This design was run with modified .lib files in place of the original ASAP7 PDK's. Gate delays, capacitances and power were changed (see the excerpt below), so these are not the results of the original ASAP7. The PDK's .lef, .gds and wire RC files are unchanged.

$ cat src/rtl/async_fifo_pkg.sv
// Shared definitions for the async FIFO read-side drain engine.
package async_fifo_pkg;

  localparam int FIFO_DATA_WIDTH = 8;
  localparam int RD_DEFAULT_COUNT = 25;

  typedef enum logic [1:0] {
    RD_IDLE  = 2'd0,
    RD_RUN   = 2'd1,
    RD_DRAIN = 2'd2,
    RD_DONE  = 2'd3
  } rd_state_e;

endpackage

$ cat src/rtl/async_fifo_rd_skid.sv
// Two-entry skid buffer: ordered storage with a registered occupancy count.
module async_fifo_rd_skid
  import async_fifo_pkg::*;
#(
  parameter int W = FIFO_DATA_WIDTH
) (
  input  logic         clk,
  input  logic         rst_n,
  input  logic         push,
  input  logic [W-1:0] push_data,
  input  logic         pop,
  output logic [1:0]   occ,
  output logic [W-1:0] head
);

  logic [W-1:0] mem_q [2];
  logic [W-1:0] mem_d [2];
  logic         wr_ptr_q, wr_ptr_d;
  logic         rd_ptr_q, rd_ptr_d;
  logic [1:0]   occ_q, occ_d;

  // Caller guarantees push only when occ<2 and pop only when occ!=0.
  always_comb begin
    mem_d    = mem_q;
    wr_ptr_d = wr_ptr_q;
    rd_ptr_d = rd_ptr_q;
    if (push) begin
      mem_d[wr_ptr_q] = push_data;
      wr_ptr_d        = ~wr_ptr_q;
    end
    if (pop) begin
      rd_ptr_d = ~rd_ptr_q;
    end
    occ_d = occ_q + {1'b0, push} - {1'b0, pop};
  end

  always_ff @(posedge clk or negedge rst_n) begin
    if (!rst_n) begin
      mem_q[0] <= '0;
      mem_q[1] <= '0;
      wr_ptr_q <= 1'b0;
      rd_ptr_q <= 1'b0;
      occ_q    <= 2'd0;
    end else begin
      mem_q[0] <= mem_d[0];
      mem_q[1] <= mem_d[1];
      wr_ptr_q <= wr_ptr_d;
      rd_ptr_q <= rd_ptr_d;
      occ_q    <= occ_d;
    end
  end

  assign occ  = occ_q;
  assign head = mem_q[rd_ptr_q];

endmodule

$ cat src/rtl/async_fifo_rd_drain.sv
// Read-side drain engine: pops cmd_count words from a show-ahead FIFO onto a stream.
// Optional stall counters enabled by ASYNC_FIFO_RD_STATS_EN.
module async_fifo_rd_drain
  import async_fifo_pkg::*;
#(
  parameter int DATA_W = FIFO_DATA_WIDTH,
  parameter int CNT_W  = 16
) (
  input  logic              rclk,
  input  logic              rrst_n,
  input  logic              start,
  input  logic [CNT_W-1:0]  cmd_count,
  input  logic              rempty,
  input  logic [DATA_W-1:0] rdata,
  output logic              rinc,
  output logic              out_valid,
  output logic [DATA_W-1:0] out_data,
  input  logic              out_ready,
  output logic              busy,
  output logic              done,
  output logic [CNT_W-1:0]  popped,
`ifdef ASYNC_FIFO_RD_STATS_EN
  output logic [CNT_W-1:0]  stall_empty,
  output logic [CNT_W-1:0]  stall_full,
`endif
  output rd_state_e         dbg_state
);

  rd_state_e        state_q, state_d;
  logic [CNT_W-1:0] target_q, target_d;
  logic [CNT_W-1:0] popped_q, popped_d;
  logic             busy_q, busy_d;
  logic             done_q, done_d;
  logic [1:0]       occ;
  logic             xfer;
  logic             take_start;

  // Stream handshake: a word moves when out_valid && out_ready on an rclk edge;
  // out_valid never depends on out_ready, and rinc never depends on out_ready.
  assign rinc = (state_q == RD_RUN) && !rempty && (occ != 2'd2) && (popped_q != target_q);
  assign xfer = out_valid && out_ready;
  assign take_start = start && ((state_q == RD_IDLE) || (state_q == RD_DONE));

  async_fifo_rd_skid #(.W(DATA_W)) u_skid (
    .clk       (rclk),
    .rst_n     (rrst_n),
    .push      (rinc),
    .push_data (rdata),
    .pop       (xfer),
    .occ       (occ),
    .head      (out_data)
  );

  assign out_valid = (occ != 2'd0);

  always_comb begin
    state_d  = state_q;
    target_d = target_q;
    popped_d = popped_q;
    if (rinc) begin
      popped_d = popped_q + CNT_W'(1);
    end
    case (state_q)
      RD_IDLE, RD_DONE: begin
        if (start) begin
          target_d = cmd_count;
          popped_d = '0;
          state_d  = (cmd_count == '0) ? RD_DONE : RD_RUN;
        end
      end
      RD_RUN: begin
        if (rinc && (popped_q + CNT_W'(1) == target_q)) begin
          state_d = RD_DRAIN;
        end
      end
      RD_DRAIN: begin
        if (occ == 2'd0) begin
          state_d = RD_DONE;
        end
      end
      default: state_d = RD_IDLE;
    endcase
    busy_d = (state_d == RD_RUN) || (state_d == RD_DRAIN);
    done_d = (state_d == RD_DONE);
  end

  always_ff @(posedge rclk or negedge rrst_n) begin
    if (!rrst_n) begin
      state_q  <= RD_IDLE;
      target_q <= '0;
      popped_q <= '0;
      busy_q   <= 1'b0;
      done_q   <= 1'b0;
    end else begin
      state_q  <= state_d;
      target_q <= target_d;
      popped_q <= popped_d;
      busy_q   <= busy_d;
      done_q   <= done_d;
    end
  end

  assign busy      = busy_q;
  assign done      = done_q;
  assign popped    = popped_q;
  assign dbg_state = state_q;

`ifdef ASYNC_FIFO_RD_STATS_EN
  logic [CNT_W-1:0] stall_empty_q, stall_empty_d;
  logic [CNT_W-1:0] stall_full_q, stall_full_d;

  always_comb begin
    stall_empty_d = stall_empty_q;
    stall_full_d  = stall_full_q;
    if (take_start) begin
      stall_empty_d = '0;
      stall_full_d  = '0;
    end else if (state_q == RD_RUN) begin
      if (rempty && (popped_q != target_q) && (stall_empty_q != '1)) begin
        stall_empty_d = stall_empty_q + CNT_W'(1);
      end
      if (!rempty && (occ == 2'd2) && (stall_full_q != '1)) begin
        stall_full_d = stall_full_q + CNT_W'(1);
      end
    end
  end

  always_ff @(posedge rclk or negedge rrst_n) begin
    if (!rrst_n) begin
      stall_empty_q <= '0;
      stall_full_q  <= '0;
    end else begin
      stall_empty_q <= stall_empty_d;
      stall_full_q  <= stall_full_d;
    end
  end

  assign stall_empty = stall_empty_q;
  assign stall_full  = stall_full_q;
`else
  logic unused_take_start;
  assign unused_take_start = take_start;
`endif

endmodule
$ cat config.mk
export PLATFORM = asap7
export DESIGN_NAME = async_fifo_rd_drain
export DESIGN_NICKNAME = d
export VERILOG_FILES = /design/src/rtl/async_fifo_pkg.sv /design/src/rtl/async_fifo_rd_skid.sv /design/src/rtl/async_fifo_rd_drain.sv
export SDC_FILE = /design/constraint.sdc
export NUM_CORES = 1
export LEC_CHECK = 0
export ABC_AREA = 1
export BC_NLDM_LIB_FILES = /design/modified/asap7sc7p5t_AO_RVT_FF_nldm_211120.lib /design/modified/asap7sc7p5t_INVBUF_RVT_FF_nldm_220122.lib /design/modified/asap7sc7p5t_OA_RVT_FF_nldm_211120.lib /design/modified/asap7sc7p5t_SIMPLE_RVT_FF_nldm_211120.lib /design/modified/asap7sc7p5t_SEQ_RVT_FF_nldm_220123.lib
export BUFFER_PORTS_ARGS = -buffer_cell BUFx2_ASAP7_75t_R
export CAP_MARGIN = 10
export CORE_ASPECT_RATIO = 1.75
export CORE_UTILIZATION = 40
export CORNER = BC
export CTS_CLUSTER_SIZE = 25
export DETAILED_ROUTE_END_ITERATION = 12
export PLACE_DENSITY = 0.64
export SLEW_MARGIN = 25
export SYNTH_ARGS = -nofsm -noshare
export SYNTH_HDL_FRONTEND = slang
export SYNTH_SLANG_ARGS = --single-unit
$ cat constraint.sdc
# times in ps, capacitances in fF
create_clock -name rclk -period 400 [get_ports rclk]
set_input_delay 40 -clock rclk [delete_from_list [all_inputs] [get_ports rclk]]
set_output_delay 40 -clock rclk [all_outputs]
set_load 2 [all_outputs]
$ cat asap7_excerpts/config.mk
# From asap7/config.mk (excerpt)
# The design's config.mk overrides what is set with ?=.
export DONT_USE_CELLS          = *x1p*_ASAP7* *xp*_ASAP7*
export DONT_USE_CELLS          += SDF* ICG*
export MIN_ROUTING_LAYER       ?= M2
export MIN_CLK_ROUTING_LAYER   ?= M4
export MAX_ROUTING_LAYER       ?= M7
$ cat asap7_excerpts/tech.lef
# From asap7/lef/asap7_tech_1x_201209.lef (excerpt)
LAYER M2
  TYPE ROUTING ;
  DIRECTION HORIZONTAL ;
  WIDTH 0.018 ;
  PITCH 0.045 0.036 ;
END M2
LAYER M3
  TYPE ROUTING ;
  DIRECTION VERTICAL ;
  PITCH 0.036 ;
  WIDTH 0.018 ;
END M3
LAYER M4
  TYPE ROUTING ;
  DIRECTION HORIZONTAL ;
  PITCH 0.048 ;
  WIDTH 0.024 ;
END M4
LAYER M5
  TYPE ROUTING ;
  DIRECTION VERTICAL ;
  PITCH 0.048 ;
  WIDTH 0.024 ;
END M5
LAYER M6
  TYPE ROUTING ;
  DIRECTION HORIZONTAL ;
  PITCH 0.064 ;
  WIDTH 0.032 ;
END M6
LAYER M7
  TYPE ROUTING ;
  DIRECTION VERTICAL ;
  PITCH 0.064 ;
  WIDTH 0.032 ;
  TYPE ROUTING ;
  DIRECTION VERTICAL ;
END M7
# From asap7/lef/asap7sc7p5t_28_R_1x_220121a.lef (excerpt)
SITE asap7sc7p5t
  CLASS CORE ;
  SIZE 0.054 BY 0.270 ;
END asap7sc7p5t
$ cat asap7_excerpts/setRC.tcl
# From asap7/setRC.tcl (excerpt)
# kohm/um and fF/um, for estimates until the routed wires are extracted.
set_layer_rc -layer M2 -resistance 4.62311E-02 -capacitance 1.84542E-01
set_layer_rc -layer M3 -resistance 3.63251E-02 -capacitance 1.53955E-01
set_layer_rc -layer M4 -resistance 2.03083E-02 -capacitance 1.89434E-01
set_layer_rc -layer M5 -resistance 1.93005E-02 -capacitance 1.71593E-01
set_layer_rc -layer M6 -resistance 1.18619E-02 -capacitance 1.76146E-01
set_layer_rc -layer M7 -resistance 1.25311E-02 -capacitance 1.47030E-01
set_wire_rc -signal -resistance 3.23151E-02 -capacitance 1.73323E-01
set_wire_rc -clock -resistance 5.13971E-02 -capacitance 1.44549E-01
$ cat asap7_excerpts/modified/cells.lib
/* modified .lib (not the original values) */
/* An excerpt, not the whole library; the values are the modified ones that the flow read. It holds,
   for a selection of cell families, the type with the most total area after synthesis (run 1). It
   also covers part of the worst setup path after layout (run 1). Delay tables are given for some
   arcs of that path, cut to the rows and columns near its slews and loads. Further tables are
   examples, with their first few index points only. All files have the units and conditions of the
   first. Everything else is left out. */
/* /design/modified/asap7sc7p5t_AO_RVT_FF_nldm_211120.lib (modified) */
library (asap7sc7p5t_AO_RVT_FF_nldm_211120) {
  delay_model : table_lookup;
  capacitive_load_unit (1,ff);
  leakage_power_unit : "1pW";
  time_unit : "1ps";
  voltage_unit : "1V";
  input_threshold_pct_fall : 50;
  input_threshold_pct_rise : 50;
  nom_voltage : 0.77;
  output_threshold_pct_fall : 50;
  output_threshold_pct_rise : 50;
  slew_lower_threshold_pct_fall : 10;
  slew_lower_threshold_pct_rise : 10;
  slew_upper_threshold_pct_fall : 90;
  slew_upper_threshold_pct_rise : 90;
  lu_table_template (delay_template_7x7_x1) {
    variable_1 : input_net_transition;
    variable_2 : total_output_net_capacitance;
  }
  cell (AO21x1_ASAP7_75t_R) {
    area : 0.08748;
    leakage_power () {
      value : 122.202;
    }
    pin (Y) {
      direction : output;
      function : "(A1 * A2) + (B)";
      max_capacitance : 46.08;
      timing () {
        related_pin : "A1";
        timing_sense : positive_unate;
        timing_type : combinational;
        cell_rise (delay_template_7x7_x1) {
          index_1 ("5, 10");
          index_2 ("0.72, 1.44");
          values ( \
            "18.0891, 21.4261", \
            "19.3771, 22.7196" \
          );
        }
      }
    }
    pin (A1) {
      direction : input;
      capacitance : 0.440206;
    }
    pin (A2) {
      direction : input;
      capacitance : 0.450263;
    }
    pin (B) {
      direction : input;
      capacitance : 0.450469;
    }
  }
}
/* /design/modified/asap7sc7p5t_INVBUF_RVT_FF_nldm_220122.lib (modified) */
library (asap7sc7p5t_INVBUF_RVT_FF_nldm_211120) {
  lu_table_template (delay_template_7x7_x1) {
    variable_1 : input_net_transition;
    variable_2 : total_output_net_capacitance;
  }
  cell (BUFx2_ASAP7_75t_R) {
    area : 0.0729;
    leakage_power () {
      value : 104.374;
    }
    pin (Y) {
      direction : output;
      function : "A";
      max_capacitance : 92.16;
      timing () {
        related_pin : "A";
        timing_sense : positive_unate;
        timing_type : combinational;
        cell_fall (delay_template_7x7_x1) {
          index_1 ("40, 80");
          index_2 ("1.44, 2.88");
          values ( \
            "35.057, 38.6528", \
            "45.1872, 49.0639" \
          );
        }
      }
    }
    pin (A) {
      direction : input;
      capacitance : 0.478945;
    }
  }
  cell (INVx1_ASAP7_75t_R) {
    area : 0.04374;
    leakage_power () {
      value : 47.9458;
    }
    pin (Y) {
      direction : output;
      function : "!A";
      max_capacitance : 46.08;
    }
    pin (A) {
      direction : input;
      capacitance : 0.587996;
    }
  }
  cell (INVx3_ASAP7_75t_R) {
    area : 0.0729;
    pin (Y) {
      direction : output;
      function : "!A";
      max_capacitance : 92.16;
      timing () {
        related_pin : "A";
        timing_sense : negative_unate;
        timing_type : combinational;
        cell_fall (delay_template_7x7_x1) {
          index_1 ("40, 80, 160");
          index_2 ("11.52, 23.04");
          values ( \
            "28.665, 42.4787", \
            "37.1544, 55.3326", \
            "47.7064, 72.2421" \
          );
        }
      }
    }
    pin (A) {
      direction : input;
      capacitance : 1.68513;
    }
  }
}
/* /design/modified/asap7sc7p5t_OA_RVT_FF_nldm_211120.lib (modified) */
library (asap7sc7p5t_OA_RVT_FF_nldm_211120) {
  lu_table_template (delay_template_7x7_x1) {
    variable_1 : input_net_transition;
    variable_2 : total_output_net_capacitance;
  }
  cell (OA21x2_ASAP7_75t_R) {
    area : 0.10206;
    leakage_power () {
      value : 150.359;
    }
    pin (Y) {
      direction : output;
      function : "(A1 * B) + (A2 * B)";
      max_capacitance : 92.16;
    }
    pin (A1) {
      direction : input;
      capacitance : 0.476135;
    }
    pin (A2) {
      direction : input;
      capacitance : 0.499337;
    }
    pin (B) {
      direction : input;
      capacitance : 0.489967;
    }
  }
  cell (OAI21x1_ASAP7_75t_R) {
    area : 0.11664;
    pin (Y) {
      direction : output;
      function : "(!A1 * !A2) + (!B)";
      max_capacitance : 46.08;
      timing () {
        related_pin : "A1";
        timing_sense : negative_unate;
        timing_type : combinational;
        cell_rise (delay_template_7x7_x1) {
          index_1 ("5, 10, 20");
          index_2 ("11.52, 23.04");
          values ( \
            "35.1885, 64.3767", \
            "36.7651, 65.9289", \
            "39.8842, 68.9281" \
          );
        }
      }
    }
    pin (A1) {
      direction : input;
      capacitance : 0.954192;
    }
    pin (A2) {
      direction : input;
      capacitance : 0.830768;
    }
    pin (B) {
      direction : input;
      capacitance : 1.06175;
    }
  }
}
/* /design/modified/asap7sc7p5t_SIMPLE_RVT_FF_nldm_211120.lib (modified) */
library (asap7sc7p5t_SIMPLE_RVT_FF_nldm_250407) {
  lu_table_template (delay_template_7x7) {
    variable_1 : input_net_transition;
    variable_2 : total_output_net_capacitance;
  }
  power_lut_template (power_template_7x7) {
    variable_1 : input_transition_time;
    variable_2 : total_output_net_capacitance;
  }
  cell (AND3x1_ASAP7_75t_R) {
    area : 0.08748;
    cell_leakage_power : 88.9856;
    leakage_power () {
      value : 88.9856;
    }
    pin (Y) {
      direction : output;
      function : "(A * B * C)";
      max_capacitance : 46.08;
    }
    pin (A) {
      direction : input;
      capacitance : 0.522658;
    }
    pin (B) {
      direction : input;
      capacitance : 0.489958;
    }
    pin (C) {
      direction : input;
      capacitance : 0.516334;
    }
  }
  cell (AND4x1_ASAP7_75t_R) {
    area : 0.10206;
    pin (Y) {
      direction : output;
      function : "(A * B * C * D)";
      max_capacitance : 46.08;
      timing () {
        related_pin : "C";
        timing_sense : positive_unate;
        timing_type : combinational;
        cell_rise (delay_template_7x7) {
          index_1 ("5, 10, 20");
          index_2 ("0.72, 1.44, 2.88");
          values ( \
            "19.742, 22.4258, 26.9302", \
            "20.4412, 23.1272, 27.6224", \
            "21.7773, 24.4564, 28.9482" \
          );
        }
      }
    }
    pin (A) {
      direction : input;
      capacitance : 0.526072;
    }
    pin (B) {
      direction : input;
      capacitance : 0.491087;
    }
    pin (C) {
      direction : input;
      capacitance : 0.489689;
    }
    pin (D) {
      direction : input;
      capacitance : 0.504045;
    }
  }
  cell (NAND2x1_ASAP7_75t_R) {
    area : 0.08748;
    cell_leakage_power : 79.5949;
    leakage_power () {
      value : 79.5949;
    }
    pin (Y) {
      direction : output;
      function : "(!A) + (!B)";
      max_capacitance : 46.08;
      timing () {
        related_pin : "B";
        timing_sense : negative_unate;
        timing_type : combinational;
        cell_fall (delay_template_7x7) {
          index_1 ("10, 20, 40");
          index_2 ("0.72, 1.44, 2.88");
          values ( \
            "7.08464, 9.17341, 12.6157", \
            "8.58018, 11.3529, 15.7591", \
            "10.2758, 13.9968, 19.8252" \
          );
        }
      }
      internal_power () {
        related_pin : "B";
        rise_power (power_template_7x7) {
          index_1 ("5, 10");
          index_2 ("0.72, 1.44");
          values ( \
            "0.279711, 0.305815", \
            "0.255113, 0.277761" \
          );
        }
      }
    }
    pin (A) {
      direction : input;
      capacitance : 0.917133;
    }
    pin (B) {
      direction : input;
      capacitance : 0.918467;
    }
  }
  cell (NOR2x1_ASAP7_75t_R) {
    area : 0.08748;
    cell_leakage_power : 71.5617;
    leakage_power () {
      value : 71.5617;
    }
    pin (Y) {
      direction : output;
      function : "(!A * !B)";
      max_capacitance : 46.08;
      timing () {
        related_pin : "A";
        timing_sense : negative_unate;
        timing_type : combinational;
        cell_rise (delay_template_7x7) {
          index_1 ("5, 10");
          index_2 ("0.72, 1.44, 2.88");
          values ( \
            "8.03138, 10.2675, 14.6409", \
            "9.47399, 11.7814, 16.1768" \
          );
        }
      }
    }
    pin (A) {
      direction : input;
      capacitance : 0.806186;
    }
    pin (B) {
      direction : input;
      capacitance : 0.817101;
    }
  }
  cell (OR2x2_ASAP7_75t_R) {
    area : 0.08748;
    cell_leakage_power : 136.703;
    leakage_power () {
      value : 136.703;
    }
    pin (Y) {
      direction : output;
      function : "(A) + (B)";
      max_capacitance : 92.16;
      timing () {
        related_pin : "A";
        timing_sense : positive_unate;
        timing_type : combinational;
        cell_rise (delay_template_7x7) {
          index_1 ("5, 10, 20");
          index_2 ("1.44, 2.88, 5.76");
          values ( \
            "16.1406, 18.8021, 23.4939", \
            "17.9042, 20.5588, 25.2593", \
            "21.2281, 23.8825, 28.5707" \
          );
        }
      }
    }
    pin (A) {
      direction : input;
      capacitance : 0.591343;
    }
    pin (B) {
      direction : input;
      capacitance : 0.589203;
    }
  }
  cell (TIEHIx1_ASAP7_75t_R) {
    area : 0.04374;
    cell_leakage_power : 0.665931;
    leakage_power () {
      value : 0.665931;
    }
    pin (H) {
      direction : output;
      function : "1";
    }
  }
  cell (XNOR2x2_ASAP7_75t_R) {
    area : 0.16038;
    pin (Y) {
      direction : output;
      function : "(A * B) + (!A * !B)";
      max_capacitance : 92.16;
      timing () {
        related_pin : "B";
        timing_sense : non_unate;
        timing_type : combinational;
        cell_rise (delay_template_7x7) {
          index_1 ("40, 80, 160");
          index_2 ("1.44, 2.88");
          values ( \
            "29.9429, 32.3686", \
            "35.5082, 37.9464", \
            "43.4801, 45.9395" \
          );
        }
      }
    }
    pin (A) {
      direction : input;
      capacitance : 0.757568;
    }
    pin (B) {
      direction : input;
      capacitance : 0.710038;
    }
  }
  cell (XOR2x2_ASAP7_75t_R) {
    area : 0.16038;
    cell_leakage_power : 228.694;
    leakage_power () {
      value : 228.694;
    }
    pin (Y) {
      direction : output;
      function : "(A * !B) + (!A * B)";
      max_capacitance : 92.16;
      internal_power () {
        related_pin : "B";
        rise_power (power_template_7x7) {
          index_1 ("5, 10");
          index_2 ("1.44, 2.88, 5.76");
          values ( \
            "1.05016, 1.06113, 1.07922", \
            "1.04022, 1.0534, 1.06772" \
          );
        }
      }
    }
    pin (A) {
      direction : input;
      capacitance : 0.697078;
    }
    pin (B) {
      direction : input;
      capacitance : 0.757218;
    }
  }
}
/* /design/modified/asap7sc7p5t_SEQ_RVT_FF_nldm_220123.lib (modified) */
library (asap7sc7p5t_SEQ_RVT_FF_nldm_220123) {
  lu_table_template (delay_template_7x7) {
    variable_1 : input_net_transition;
    variable_2 : total_output_net_capacitance;
  }
  power_lut_template (passive_power_template_7x1) {
    variable_1 : input_transition_time;
  }
  cell (DFFASRHQNx1_ASAP7_75t_R) {
    area : 0.37908;
    leakage_power () {
      value : 158.257;
    }
    pin (QN) {
      direction : output;
      function : "IQN";
      max_capacitance : 46.08;
      timing () {
        related_pin : "CLK";
        timing_sense : non_unate;
        timing_type : rising_edge;
        cell_fall (delay_template_7x7) {
          index_1 ("10, 20, 40");
          index_2 ("2.88, 5.76, 11.52");
          values ( \
            "77.2712, 92.6798, 117.536", \
            "81.7586, 97.168, 122.02", \
            "88.3787, 103.801, 128.668" \
          );
        }
      }
    }
    pin (CLK) {
      direction : input;
      capacitance : 0.493089;
      internal_power () {
        when : "(!D * !RESETN * !SETN * !QN)";
        rise_power (passive_power_template_7x1) {
          index_1 ("5, 10, 20");
          values ( \
            "0.411435, 0.405482, 0.399716" \
          );
        }
      }
    }
    pin (D) {
      direction : input;
      capacitance : 0.61096;
    }
    pin (RESETN) {
      direction : input;
      capacitance : 0.786851;
    }
    pin (SETN) {
      direction : input;
      capacitance : 1.14117;
    }
    ff (IQN,IQNN) {
      clear : "!SETN";
      clocked_on : "CLK";
      next_state : "!D";
      preset : "!RESETN";
    }
  }
}
# results with the modified .lib
After elaboration in Yosys (flattened, before gate mapping)

Cells that the tools add are included.

Add/sub/neg operators: 3
Order comparisons: 3
Equality and inequality tests: 9
Muxes and demuxes: 14
Bitwise operators: 4
Reductions and logical operators: 14

Operator list:

| kind                  | count |
|---|---|
| $mux 16               | 3 |
| $mux 8                | 4 |
| $add 16x1->16 const B | 1 |
| $bwmux 16             | 1 |
| $eq 16x16->1          | 1 |
| $logic_not 16->1      | 1 |
| $ne 16x16->1          | 1 |
| $demux 8 s1           | 1 |
| $eq 2x2->1 const B    | 4 |
| $mux 2                | 4 |
| $logic_and 1x1->1     | 6 |
| $pmux 2 s3            | 1 |
| $eq 2x1->1 const B    | 2 |
| $ge 2x2->1 const B    | 2 |
| $logic_not 2->1       | 2 |
| $not 1->2             | 2 |
| $add 2x1->2           | 1 |
| $lt 2x1->1 const B    | 1 |
| $ne 2x2->1 const B    | 1 |
| $not 1->1             | 2 |
| $reduce_and 2->1      | 1 |
| $reduce_bool 2->1     | 1 |
| $reduce_or 2->1       | 1 |
| $sub 2x1->2           | 1 |
| other kinds (2)       | 2 |

Flip-flop bits (word level): 56
Bits of input ports: 29
Output and inout port bits: 30
Word-level logic and storage cells: 57

Longest topological paths before layout

Gate-level depths: netlist (run 1).

Depth after elaboration: 9
Depth in mapped cells: 12
Depth with buffers taken out: 11

By module

From an unflattened synthesis (run 1), not the netlist that was laid out.

Cells, all modules: 393
Area total of the unflattened synthesis: 53.844 um^2

By module, submodules not included:

| module              | instances | cells each | area each (um^2) | sequential area each (um^2) |
|---|---|---|---|---|
| async_fifo_rd_drain | 1         | 304        | 39.191           | 13.647 |
| async_fifo_rd_skid  | 1         | 89         | 14.653           | 7.582 |

Least setup slack after synthesis (run 1)

OpenSTA, ideal clock, no wires.

Kind: register to register
Start point: register popped_q[12], in the netlist popped[12]
End point: register u_skid.mem_q[6] (netlist name)
Library setup time: 23.4 ps
Arrival: 255.2 ps
Required time: 376.6 ps
Slack: 121.3 ps
Cell stages (with the launch flop): 11
Buffers on the path: 2
Clock period less this slack: 278.7 ps
Cell sequence: DFFASRHQNx1 -> XOR2x2 -> NOR2x1 -> AND3x1 -> NAND2x1 -> OAI21x1 -> OR2x2 -> BUFx6f -> BUFx4f -> NAND2x1 -> OA21x2

Cells in the longest elaborated chain, start to end: 2

Ends and longest elaborated chain:

| element                | line                      | source |
|---|---|---|
| from (decl)            | async_fifo_rd_drain.sv:31 | `logic [CNT_W-1:0] popped_q, popped_d;` |
| from (signal assigned) | async_fifo_rd_drain.sv:97 | `popped_q <= popped_d;` |
| $ne 16x16->1           | async_fifo_rd_drain.sv:40 | `assign rinc = (state_q == RD_RUN) && !rempty && (occ != 2'd2) && (popped_q != target_q);` |
| $logic_and 1x1->1      | async_fifo_rd_drain.sv:40 |  |
| to (decl)              | async_fifo_rd_skid.sv:16  | `logic [W-1:0] mem_q [2];` |

No other way between the ends.
A chain may end at the register's enable or synchronous reset.

Final worst setup path (run 1)

Start point: register popped_q[8], in the netlist popped[8]
End point: output port rinc

Cells in the longest elaborated chain, start to end: 2

Ends and longest elaborated chain:

| element           | line                      | source |
|---|---|---|
| $ne 16x16->1      | async_fifo_rd_drain.sv:40 |  |
| $logic_and 1x1->1 | async_fifo_rd_drain.sv:40 |  |
| to (decl)         | async_fifo_rd_drain.sv:15 | `output logic rinc,` |

No other way between the ends.

Use of the excerpt's cells after synthesis (run 1)

Cells by type:

| cell                          | count | area (um^2) |
|---|---|---|
| DFFASRHQNx1                   | 56    | 21.228 |
| NAND2x1                       | 51    | 4.461 |
| XOR2x2                        | 20    | 3.208 |
| NOR2x1                        | 34    | 2.974 |
| OA21x2                        | 27    | 2.756 |
| AO21x1                        | 25    | 2.187 |
| AND3x1                        | 24    | 2.100 |
| XNOR2x2                       | 13    | 2.085 |
| INVx1                         | 42    | 1.837 |
| OAI21x1                       | 7     | 0.816 |
| AND4x1                        | 5     | 0.510 |
| BUFx2                         | 7     | 0.510 |
| OR2x2                         | 3     | 0.262 |
| TIEHIx1                       | 1     | 0.044 |
| types not in the excerpt (15) | 48    | 5.468 |
| all cells                     | 363   | 50.447 |

Cell delays on the worst setup path of the routed design (run 1)

With extracted wires. A load is pins plus wire; the timer also models wire resistance, so a delay can differ from the table's value at that load.

Kind: register to output
Launch clock arrival: 68.9 ps

Arcs:

| cell        | timing arc | edge in and out | wire delay to the input (ps) | input transition (ps) | load capacitance (fF) | arc delay (ps) |
|---|---|---|---|---|---|---|
| DFFASRHQNx1 | CLK to QN  | rise to fall    | 0.0                          | 33.5                  | 4.26                  | 93.3 |
| XNOR2x2     | B to Y     | fall to rise    | 0.7                          | 56.2                  | 1.49                  | 32.3 |
| AND4x1      | C to Y     | rise to rise    | 0.1                          | 10.8                  | 1.02                  | 21.6 |
| NAND2x1     | B to Y     | rise to fall    | 0.1                          | 11.2                  | 0.99                  | 8.1 |
| OAI21x1     | A1 to Y    | fall to rise    | 0.1                          | 9.8                   | 11.86                 | 37.1 |
| INVx3       | A to Y     | rise to fall    | 0.6                          | 76.0                  | 13.68                 | 37.6 |
| BUFx2       | A to Y     | fall to fall    | 2.3                          | 56.5                  | 2.23                  | 41.2 |

Arrival: 344.1 ps
Required time: 360.0 ps
Slack: 15.9 ps

# results with the modified .lib
==> key figures, run 1 <==
Outcome
  • Status: completed

Detailed routing
  • WL/cell: 1.64 um
  • Detailed-route via count: 3622
  • DR vias/cell: 5.62
  • DRT Pass-1 Iters: 3
  • DRC: 0
  • Post-route ant nets: 0
  • WL final: 1.06 mm
  • DR iter-0 viols: 29

Clock network
  • CTS Sinks: 56
  • Longest Clk Path Bufs: 2
  • Num CTS Buffers: 5
  • Worst-path clk slew: 34 ps
  • Clk Latency, worst-skew pair: 70 ps
  • Clock Tree Root: BUFx4
  • TritonCTS clock tree: built
  • # H-tree levels: 2

Timing
  • Worst-Margin Slew: 219 ps
  • WHS: 9.26 ps
  • RSZ-0062 raised after global routing: no
  • Final Hold Viols: 0
  • Setup violators final: 0
  • Slew Limit Fails: 0
  • Peak Freq: 2.60 GHz
  • Max-slew headroom: 31.6%
  • TNS Setup: 0 ps
  • Final Cycle Share: 96.0%
  • Crit path time final: 384 ps
  • Clock skew: 4.72 ps

Floorplan
  • Initial Utilization: 41.1%
  • Die width: 10.5 um
  • Top-Level Pins: 59
  • Die area: 177 sq um
  • CORE AREA: 123 sq um
  • Die Span Y: 16.9 um
  • Row cnt: 54

Worst setup path
  • CP Cell Sequence: XNOR2x2, AND4x1, NAND2x1, OAI21x1, INVx3, BUFx2
  • Max FO, Critical Path: 18
  • CP Class: reg2out
  • Worst path required time: 360 ps
  • WP data arrival: 344 ps
  • Worst r2r src: dbg_state[0]
  • Startpoint types: flip-flop
  • Critical path buffer and inverter count: 2
  • CP delay by family, top: flip-flops
  • Crit path from: popped[8]
  • Worst setup EP type: output pin
  • Crit path max-delay cell type: DFFASRHQNx1
  • Slowest stage delay, CP: 93 ps

Global route
  • Global-route wire length before repair: 1.67 mm
  • Gr usage total: 7.47%
  • Total gr overflow: 0
  • Largest net degree at the start of global routing: 45
  • Number of global-route vias before repair: 3499

Placement
  • Placed Area: 59.3 sq um
  • Port bufs: 58
  • Final Wtd Congestion: 0.519
  • DP Wirelength: 812 um

Pwr
  • Cell leakage power: 41.6 nW
  • Power Density: 17200 mW/mm^2
  • Peak supply drop: 4.16 mV

Min path
  • Min-delay src: start
  • Hold Path Class: in2reg

Finish
  • Core Util, Final: 53.0%
  • Antenna Cells: 0
  • Share of layout cells above drive strength 1: 40.9%
  • Layout Nets: 564
  • Layout area overhead: 29.0%
  • Fin area: 65.1 sq um

Synthesis
  • Syn. warnings: 1
  • Post-Synthesis Cell Area: 50.4 sq um
  • Synth Instances: 363
  • Synth cell types: 29
  • Syn_area_per_cell: 0.139 sq um
  • Register bit total from synthesis: 56
  • Seq/Total Area, Yosys: 42.1%

Flow run
  • Max-Cap Viols: 0
-- metal layers --
layer	share of wire [%]	global-route usage [%]	vias up	wire length [um]
M1	-	-	1437	-
M2	32	13.5	2016	342
M6	0	0	0	0
M4	5.2	1.72	30	55
M5	2.8	2.02	0	30
M7	0	0	-	0
M3	60	18.5	139	631
-- worst paths after layout --
kind | endpoint | slack [ps] | cells past startpoint
hold / removal | popped[7] | 9 | 4
min in group asynchronous | done | 13 | 2
setup / recovery | rinc | 16 | 6
setup reg to reg | popped[3] | 71 | 7
max in group asynchronous | popped[5] | 269 | 3
hold reg to reg | u_skid.mem_q[5] | 70 | 2
-- registers in the layout, indices dropped and copies added (netlist names) --
signal           flops
u_skid.occ           2
u_skid.rd_ptr_q      1
u_skid.mem_q        16
popped              16
u_skid.wr_ptr_q      1
busy                 1
done                 1
target_q            16
dbg_state            2
-- area by class of cell --
cell class	count	area, sq um
clock buffer	8	1.06
sequential	56	21.2
inverter	48	2.20
tie	56	2.45
tap	108	3.15
timing repair buffer	122	9.16
multi-input combinational	246	25.8
fill	694	57.7
-- what timing repair did --
action / CTS / global route
hold buffers: 48 / 2
resized for setup: 1 / 0
setup buffers: 0 / 12
endpoints found under the setup margin: 1 / 1
hold endpoints to repair: 41 / 2
-- layout by cell type, fill, tap and decap left out --
cell and instances:
BUFx2 108, DFFASRHQNx1 56, TIEHIx1 56, NAND2x1 51
INVx1 42, NOR2x1 34, OA21x2 27, AO21x1 25
AND3x1 24, XOR2x2 20, XNOR2x2 13, BUFx3 13
AND2x2 11, OAI21x1 7, AOI21x1 6, INVx2 5
AND4x1 5, NAND3x1 5, BUFx4 5, NOR2x2 3
OR2x2 3, OA211x2 2, NAND2x2 2, OR5x1 2
OR4x1 2, AND2x4 2, BUFx4f 2, INVx3 1
OAI22x1 1, AOI211x1 1, BUFx16f 1, BUFx6f 1
-- tightest hold or removal path, cell delays in order --
cell and delay (ps):
BUFx2 15, INVx1 9, NOR2x1 20, AOI211x1 20
-- kinds of logic (layout without fill, tap and decap cells) --
logic type | Yosys count | count (layout) | share of synthesized area, %
AOI/OAI and AO/OA | 69 | 69 | 13.9
and+or+nand+nor | 144 | 144 | 26.8
DFF | 56 | 56 | 42.1
xor gates and xnor gates | 33 | 33 | 10.5
other | 1 | 56 | 0.0867
buffers and inverters | 60 | 178 | 6.62
-- cells in the mapped netlist --
| library cell | count | area [sq um] |
|---|---|---|
| NOR2x1 | 34 | 2.97 |
| BUFx6f | 3 | 0.437 |
| AND4x1 | 5 | 0.510 |
| INVx1 | 42 | 1.84 |
| DFFASRHQNx1 | 56 | 21.2 |
| OAI21x1 | 7 | 0.816 |
| AO21x1 | 25 | 2.19 |
| AOI211x1 | 1 | 0.175 |
| OA211x2 | 2 | 0.233 |
| AND2x2 | 11 | 0.962 |
| AOI21x1 | 6 | 0.700 |
| OR2x2 | 3 | 0.262 |
| TIEHIx1 | 1 | 0.0437 |
| XOR2x2 | 20 | 3.21 |
| NAND2x2 | 2 | 0.292 |
| XNOR2x2 | 13 | 2.08 |
| BUFx2 | 7 | 0.510 |
| OR5x1 | 2 | 0.233 |
| OR4x1 | 2 | 0.204 |
| NAND2x1 | 51 | 4.46 |
| AND2x4 | 2 | 0.292 |
| NOR2x2 | 3 | 0.437 |
| BUFx4f | 1 | 0.117 |
| INVx2 | 6 | 0.350 |
| BUFx3 | 1 | 0.0875 |
| AND3x1 | 24 | 2.10 |
| OAI22x1 | 1 | 0.146 |
| NAND3x1 | 5 | 0.802 |
| OA21x2 | 27 | 2.76 |
-- per-stage QoR --
| step | power (mW) | cells | setup slack (ps) |
|---|---|---|---|
| floorplan | 0.895 | 418 | 121 |
| global placement | 0.976 | 574 | 73.0 |
| detailed placement | 0.981 | 574 | 65.4 |
| CTS | 1.12 | 630 | 4.31 |
| global route | 1.16 | 644 | 1.29 |
| finish | 1.12 | 644 | 15.9 |
-- power breakdown --
group	switching (mW)	internal [mW]	total [mW]	leakage, nW
clock network	0.0656	0.0680	0.134	1.06
registers	0.0711	0.377	0.448	5.34
logic	0.242	0.294	0.536	35.2
total	0.379	0.739	1.12	41.6
Power figures use the tool's default switching activity.
==> run 2: changes to the inputs <==
Settings changed: REMOVE_ABC_BUFFERS set to 1.
Clock period 400 ps to 370 ps, I/O delays scaled along.
# results with the modified .lib
==> run 2 against run 1 <==
  * Global-route usage increased by 0.12 points
  * Sequential power increased by 7.8%
  * Via count increased by 1.3%
  * Count of clock-buffer cells in the layout decreased by 2
  * Die area unchanged
  * Worst hold slack got worse by 2.7 ps
  * Routed wire length increased by 0.66%
  * Register-to-register slack got worse by 20 ps
  * Sequential share of layout area decreased by 0.22 points
  * Worst setup slack got worse by 2.9 ps
  * Utilization increased by 0.37 points
  * Critical path type unchanged
  * Critical endpoint unchanged
  * Highest routed layer unchanged
==> key figures, run 2 (same netlist as run 1, synthesis figures left out) <==
Finish
  • Layout Nets: 570
  • FILL cells: 688
  • Antenna Cells: 0
  • Commonest cells after routing, fill and taps aside: BUFx2, DFFASRHQNx1, TIEHIx1
  • Final cell count without fillers: 650
  • Commonest non-fill, non-tap cell in the layout: BUFx2
  • Fin area: 65.5 sq um
  • Share of layout cells above drive strength 1: 41.5%
  • Layout area overhead: 29.9%

Timing
  • Peak Freq: 2.80 GHz
  • WHS: 6.56 ps
  • Setup violators final: 0
  • RSZ-0062 raised after global routing: no
  • Worst-Margin Slew: 186 ps
  • Final Hold Viols: 0
  • Slew Limit Fails: 0
  • Final worst slack: 13.0 ps
  • TNS Setup: 0 ps
  • Final Cycle Share: 96.5%
  • Clock skew: 4.74 ps
  • Crit path time final: 357 ps
  • Max-slew headroom: 41.8%

Clock network
  • Worst-path clk slew: 35 ps
  • Num CTS Buffers: 5
  • Clk Latency, worst-skew pair: 69 ps
  • Longest Clk Path Bufs: 2
  • CTS Sinks: 56
  • TritonCTS clock tree: built
  • Clock Tree Root: BUFx4
  • # H-tree levels: 2

Floorplan
  • Die width: 10.5 um
  • CORE AREA: 123 sq um
  • Die Span Y: 16.9 um
  • Top-Level Pins: 59
  • Row cnt: 54
  • Initial Utilization: 41.1%
  • Die area: 177 sq um

Worst setup path
  • R2R cell count: 11
  • CP Class: reg2out
  • R2r setup slk: 51 ps
  • Worst r2r src: popped[0]
  • Worst path required time: 333 ps
  • Critical path buffer and inverter count: 2
  • WP data arrival: 320 ps
  • R2R Path End: busy
  • Startpoint types: flip-flop
  • Slowest stage delay, CP: 94 ps
  • Max FO, Critical Path: 18
  • CP delay by family, top: flip-flops
  • Crit path max-delay cell type: DFFASRHQNx1
  • Worst setup EP type: output pin
  • CP Cell Sequence: XNOR2x2, AND3x1, NAND2x1, OAI21x1, INVx3, BUFx2

Detailed routing
  • Detailed-route via count: 3669
  • WL final: 1.07 mm
  • DR iter-0 viols: 41
  • DRC: 0
  • M3 WL post-DR: 638 um
  • M4 wire length: 62 um
  • Top Metal Used: M5
  • WL/cell: 1.64 um
  • DRT Pass-1 Iters: 3
  • DR vias/cell: 5.64
  • Post-route ant nets: 0
  • Wl on M2: 337 um

Global route
  • Largest net degree at the start of global routing: 40
  • Number of global-route vias before repair: 3557
  • Global-route wire length before repair: 1.71 mm
  • Total gr overflow: 0
  • Gr usage total: 7.59%

Outcome
  • Status: completed

Flow run
  • Max-Cap Viols: 0

Placement
  • Port bufs: 58
  • Placed Area: 59.6 sq um
  • Dpl ws: 51.9 ps
  • DP Wirelength: 847 um
  • Final Wtd Congestion: 0.545
  • Placed Instances: 577

Min path
  • Hold path cells: 4
  • Hold worst-path end: u_skid.mem_q[15]
  • Min-delay src: rdata[7]
  • Hold Path Class: in2reg

Pwr
  • Peak supply drop: 4.91 mV
  • Power Density: 18500 mW/mm^2
  • Cell leakage power: 42.3 nW
run 2: cell count changes in the layout (fill, tap and decap cells not counted):
cell    previous run  this run
INVx3              1         2
BUFx3             13        19
BUFx4f             2         0
INVx4              0         1
run 2: how the worst max path moves through the flow:
stage | from | cells past startpoint | slack [ps] | end
6_report | popped[1] | 6 | 13 | rinc
5_1_grt | popped[3] | 7 | 4 | rinc
4_1_cts | popped[13] | 6 | 0.4 | rinc
3_5_place_dp | popped[12] | 9 | 52 | u_skid.mem_q[2]
3_3_place_gp | popped[12] | 9 | 52 | u_skid.mem_q[0]
2_1_floorplan | dbg_state[0] | 6 | 47 | busy
run 2: per-layer routing:
| layer | track usage, % | vias to the layer above |
|---|---|---|
| M1 | - | 1449 |
| M2 | 13.7 | 2027 |
| M3 | 19.0 | 164 |
| M4 | 1.49 | 29 |
| M5 | 2.00 | 0 |
| M6 | 0 | 0 |
| M7 | 0 | - |
run 2: cell type report:
cell class | instances | area [sq um] | area share (%)
sequential | 56 | 21.2 | 32.4
timing repair buffer | 128 | 9.68 | 14.8
inverter | 48 | 2.20 | 3.36
clock buffer | 6 | 0.831 | 1.27
clock inverter | 2 | 0.160 | 0.245
multi-input combinational | 246 | 25.8 | 39.4
tap | 108 | 3.15 | 4.81
tie | 56 | 2.45 | 3.74
run 2: worst register-to-register path, stage delays in order, from the launching register on:
cell         delay [ps]
DFFASRHQNx1          80
BUFx3                37
NOR2x2               20
AND4x1               40
NAND2x1              20
XOR2x2               30
NOR2x1               12
NAND3x1              13
OAI21x1              18
OAI21x1               9
INVx1                 9
NAND2x1              11
run 2: stage by stage:
stage                     total power, mW  utilization [%]
after floorplan                     0.945                -
after global placement               1.06             48.5
after detailed placement             1.07             48.5
after CTS                            1.21             52.6
after global routing                 1.25             53.4
final                                1.21             53.4
run 2: timing repair:
item / CTS / global route
setup endpoints to repair: 1 / 1
hold buffers: 50 / 0
endpoints found under the hold margin: 72 / 0
cloned: 0 / 0
setup buffers: 4 / 11
gates resized for setup: 0 / 1
run 2: power breakdown:
part           total [mW]  switching [mW]  internal (mW)
Combinational       0.592           0.266          0.326
Clock               0.135          0.0727         0.0625
Sequential          0.483          0.0754          0.408
Total                1.21           0.415          0.796
==> run 3: changes to the inputs <==
Settings changed: ABC_AREA 1 to not set, TNS_END_PERCENT set to 50.
Clock period 370 ps to 350 ps, I/O delays scaled along.
# results with the modified .lib
==> run 3 against run 2 <==
  * The run now ends with negative hold slack unresolved
  * Final cell count is 5.2% lower
  * Largest cell class unchanged
  * Sequential share of layout area is 1.3 points higher
  * Global-route usage is 0.18 points higher
  * Via count is 1.3% higher
  * Critical endpoint unchanged
  * Routed wire length is 1.4% higher
==> key figures, run 3 <==
Outcome
  • Status: complete, but fails checks
  • Failing checks: negative hold slack

Timing
  • Setup violators final: 0
  • Peak Freq: 2.98 GHz
  • WHS: -0.675 ps
  • Worst-Margin Slew: 208 ps
  • Clock skew: 4.65 ps
  • Final Hold Viols: 3
  • Final Cycle Share: 95.9%
  • Slew Limit Fails: 0
  • Crit path time final: 336 ps
  • TNS Setup: 0 ps
  • RSZ-0062 raised after global routing: no
  • Max-slew headroom: 34.9%
  • Final worst slack: 14.4 ps

Global route
  • Number of global-route vias before repair: 3683
  • Gr usage total: 7.77%
  • Total gr overflow: 0
  • Global-route wire length before repair: 1.75 mm
  • Largest net degree at the start of global routing: 57

Detailed routing
  • M3 WL post-DR: 637 um
  • DR iter-0 viols: 62
  • Post-route ant nets: 0
  • WL/cell: 1.75 um
  • M4 wire length: 60 um
  • DRT Pass-1 Iters: 4
  • Detailed-route via count: 3717
  • DR vias/cell: 6.03
  • WL final: 1.08 mm
  • Wl on M2: 357 um
  • DRC: 0

Floorplan
  • Top-Level Pins: 59
  • Die Span Y: 16.7 um
  • CORE AREA: 122 sq um
  • Die width: 10.4 um
  • Initial Utilization: 40.6%
  • Die area: 174 sq um
  • Row cnt: 54

Finish
  • Antenna Cells: 0
  • Core Util, Final: 51.6%
  • Fin area: 63.0 sq um
  • Commonest cells after routing, fill and taps aside: BUFx2, DFFASRHQNx1, TIEHIx1
  • Share of layout cells above drive strength 1: 38.4%
  • Layout Nets: 538
  • Commonest non-fill, non-tap cell in the layout: BUFx2
  • Final cell count without fillers: 616
  • Layout area overhead: 27.0%

Pwr
  • Power Density: 18600 mW/mm^2
  • Cell leakage power: 42.0 nW
  • Peak supply drop: 3.83 mV

Worst setup path
  • Max FO, Critical Path: 3
  • Worst path required time: 315 ps
  • CP Cell Sequence: XOR2x2, OR4x1, OR5x1, OAI21x1, INVx5, BUFx3
  • Startpoint types: flip-flop
  • CP Class: reg2out
  • Worst setup EP type: output pin
  • Crit path max-delay cell type: DFFASRHQNx1
  • WP data arrival: 301 ps
  • Slowest stage delay, CP: 83 ps

Synthesis
  • Top-count cell post-synth: DFFASRHQNx1
  • Yosys top cell area share: 42.8%
  • Syn_area_per_cell: 0.142 sq um
  • Top cells by count, synth: DFFASRHQNx1, INVx1, AO21x1
  • Post-Synthesis Cell Area: 49.6 sq um
  • Synth Instances: 350
  • Main area contributors after synthesis: DFFASRHQNx1, AO21x1, XNOR2x2
  • Synth cell types: 33
  • Area leader, netlist: DFFASRHQNx1
  • Ys flop type: DFFASRHQNx1
  • Seq/Total Area, Yosys: 42.8%
  • Register bit total from synthesis: 56
  • Synth async-reset ratio: 100%
  • Syn. warnings: 1

Clock network
  • TritonCTS clock tree: built
  • # H-tree levels: 2
  • CTS Sinks: 56
  • Clock Tree Root: BUFx4
  • Worst-path clk slew: 33 ps
  • Clk Latency, worst-skew pair: 69 ps
  • Longest Clk Path Bufs: 2
  • Num CTS Buffers: 5

Placement
  • Dpl ws: 21.8 ps
  • DP Wirelength: 803 um
  • Placed Area: 58.1 sq um
  • Placed Instances: 557
  • Port bufs: 58
  • Final Wtd Congestion: 0.518

Min path
  • Hold Path Class: in2async

Flow run
  • Max-Cap Viols: 0
run 3: changes by cell type after synthesis, moves of 5 or more:
cell,previous run,this run
NAND2x1,51,17
OR4x1,2,11
AO21x1,25,30
NOR2x1,34,19
XOR2x2,20,15
OR3x1,0,13
INVx2,6,0
OR5x1,2,7
OAI21x1,7,13
AND2x2,11,5
OA21x2,27,14
BUFx2,7,17
AOI21x1,6,11
run 3: report_power, final:
part | total [mW] | switching, mW | internal, mW
Clock | 0.136 | 0.0730 | 0.0634
Sequential | 0.467 | 0.0639 | 0.403
Combinational | 0.567 | 0.262 | 0.305
Total | 1.17 | 0.399 | 0.771
run 3: logic make-up (layout without fill, tap and decap cells):
family,Yosys count,count (layout),synth area share (%)
buffers and inverters,71,174,8.55
xor gates and xnor gates,31,31,10.0
DFF,56,56,42.8
and+or+nand+nor,109,109,20.5
other,1,56,0.0882
AOI/OAI and AO/OA,82,82,18.0
run 3: layout make-up:
class / instances / area [sq um]
inverter: 46 / 2.07
timing repair buffer: 121 / 9.11
clock buffer: 6 / 0.831
fill: 675 / 59.0
sequential: 56 / 21.2
multi-input combinational: 222 / 24.1
tie: 56 / 2.45
timing repair inverter: 1 / 0.0583
tap: 108 / 3.15
run 3: path summary, 6_finish.rpt:
| path | from | endpoint | slack (ps) | cells after the start |
|---|---|---|---|---|
| worst min register to register | u_skid.mem_q[9] | u_skid.mem_q[9] | 63 | 1 |
| min in group rclk | rdata[5] | u_skid.mem_q[5] | 5 | 4 |
| max in group asynchronous | rrst_n | popped[0] | 296 | 2 |
| worst max register to register | popped[2] | dbg_state[1] | 16 | 7 |
| worst min-delay path | rrst_n | busy | -0.7 | 2 |
| worst max-delay path | target_q[1] | rinc | 14 | 6 |
run 3: metrics by stage:
| stage | power [mW] | hold slack, ps |
|---|---|---|
| 2_1_floorplan | 0.857 | 7.95 |
| 5_1_grt | 1.21 | 0.289 |
| 6_report | 1.17 | -0.675 |
| 3_3_place_gp | 1.00 | 54.1 |
| 4_1_cts | 1.18 | 2.94 |
| 3_5_place_dp | 1.01 | 54.2 |
run 3: repair_timing:
action,in CTS,in global routing
hold buffers,44,0
gates resized for setup,3,1
setup buffers,8,0
endpoints found under the hold margin,38,0
endpoints found under the setup margin,1,1
cloned,1,0
run 3: per-layer routing:
metal  vias to the layer above  GRT usage (%)  share of wire [%]
M1                        1431              -                  -
M2                        2084           14.2                 33
M3                         166           19.1                 59
M4                          36           1.91                5.6
M5                           0           1.92                2.4
M6                           0              0                  0
M7                           -              0                  0
run 3: critical path: cells and delay by family (launching register included):
family	cells	cell delay, ps
flops	1	83
simple gates	2	60
xor+xnor	1	33
buf+inv	2	33
compound gates	1	22
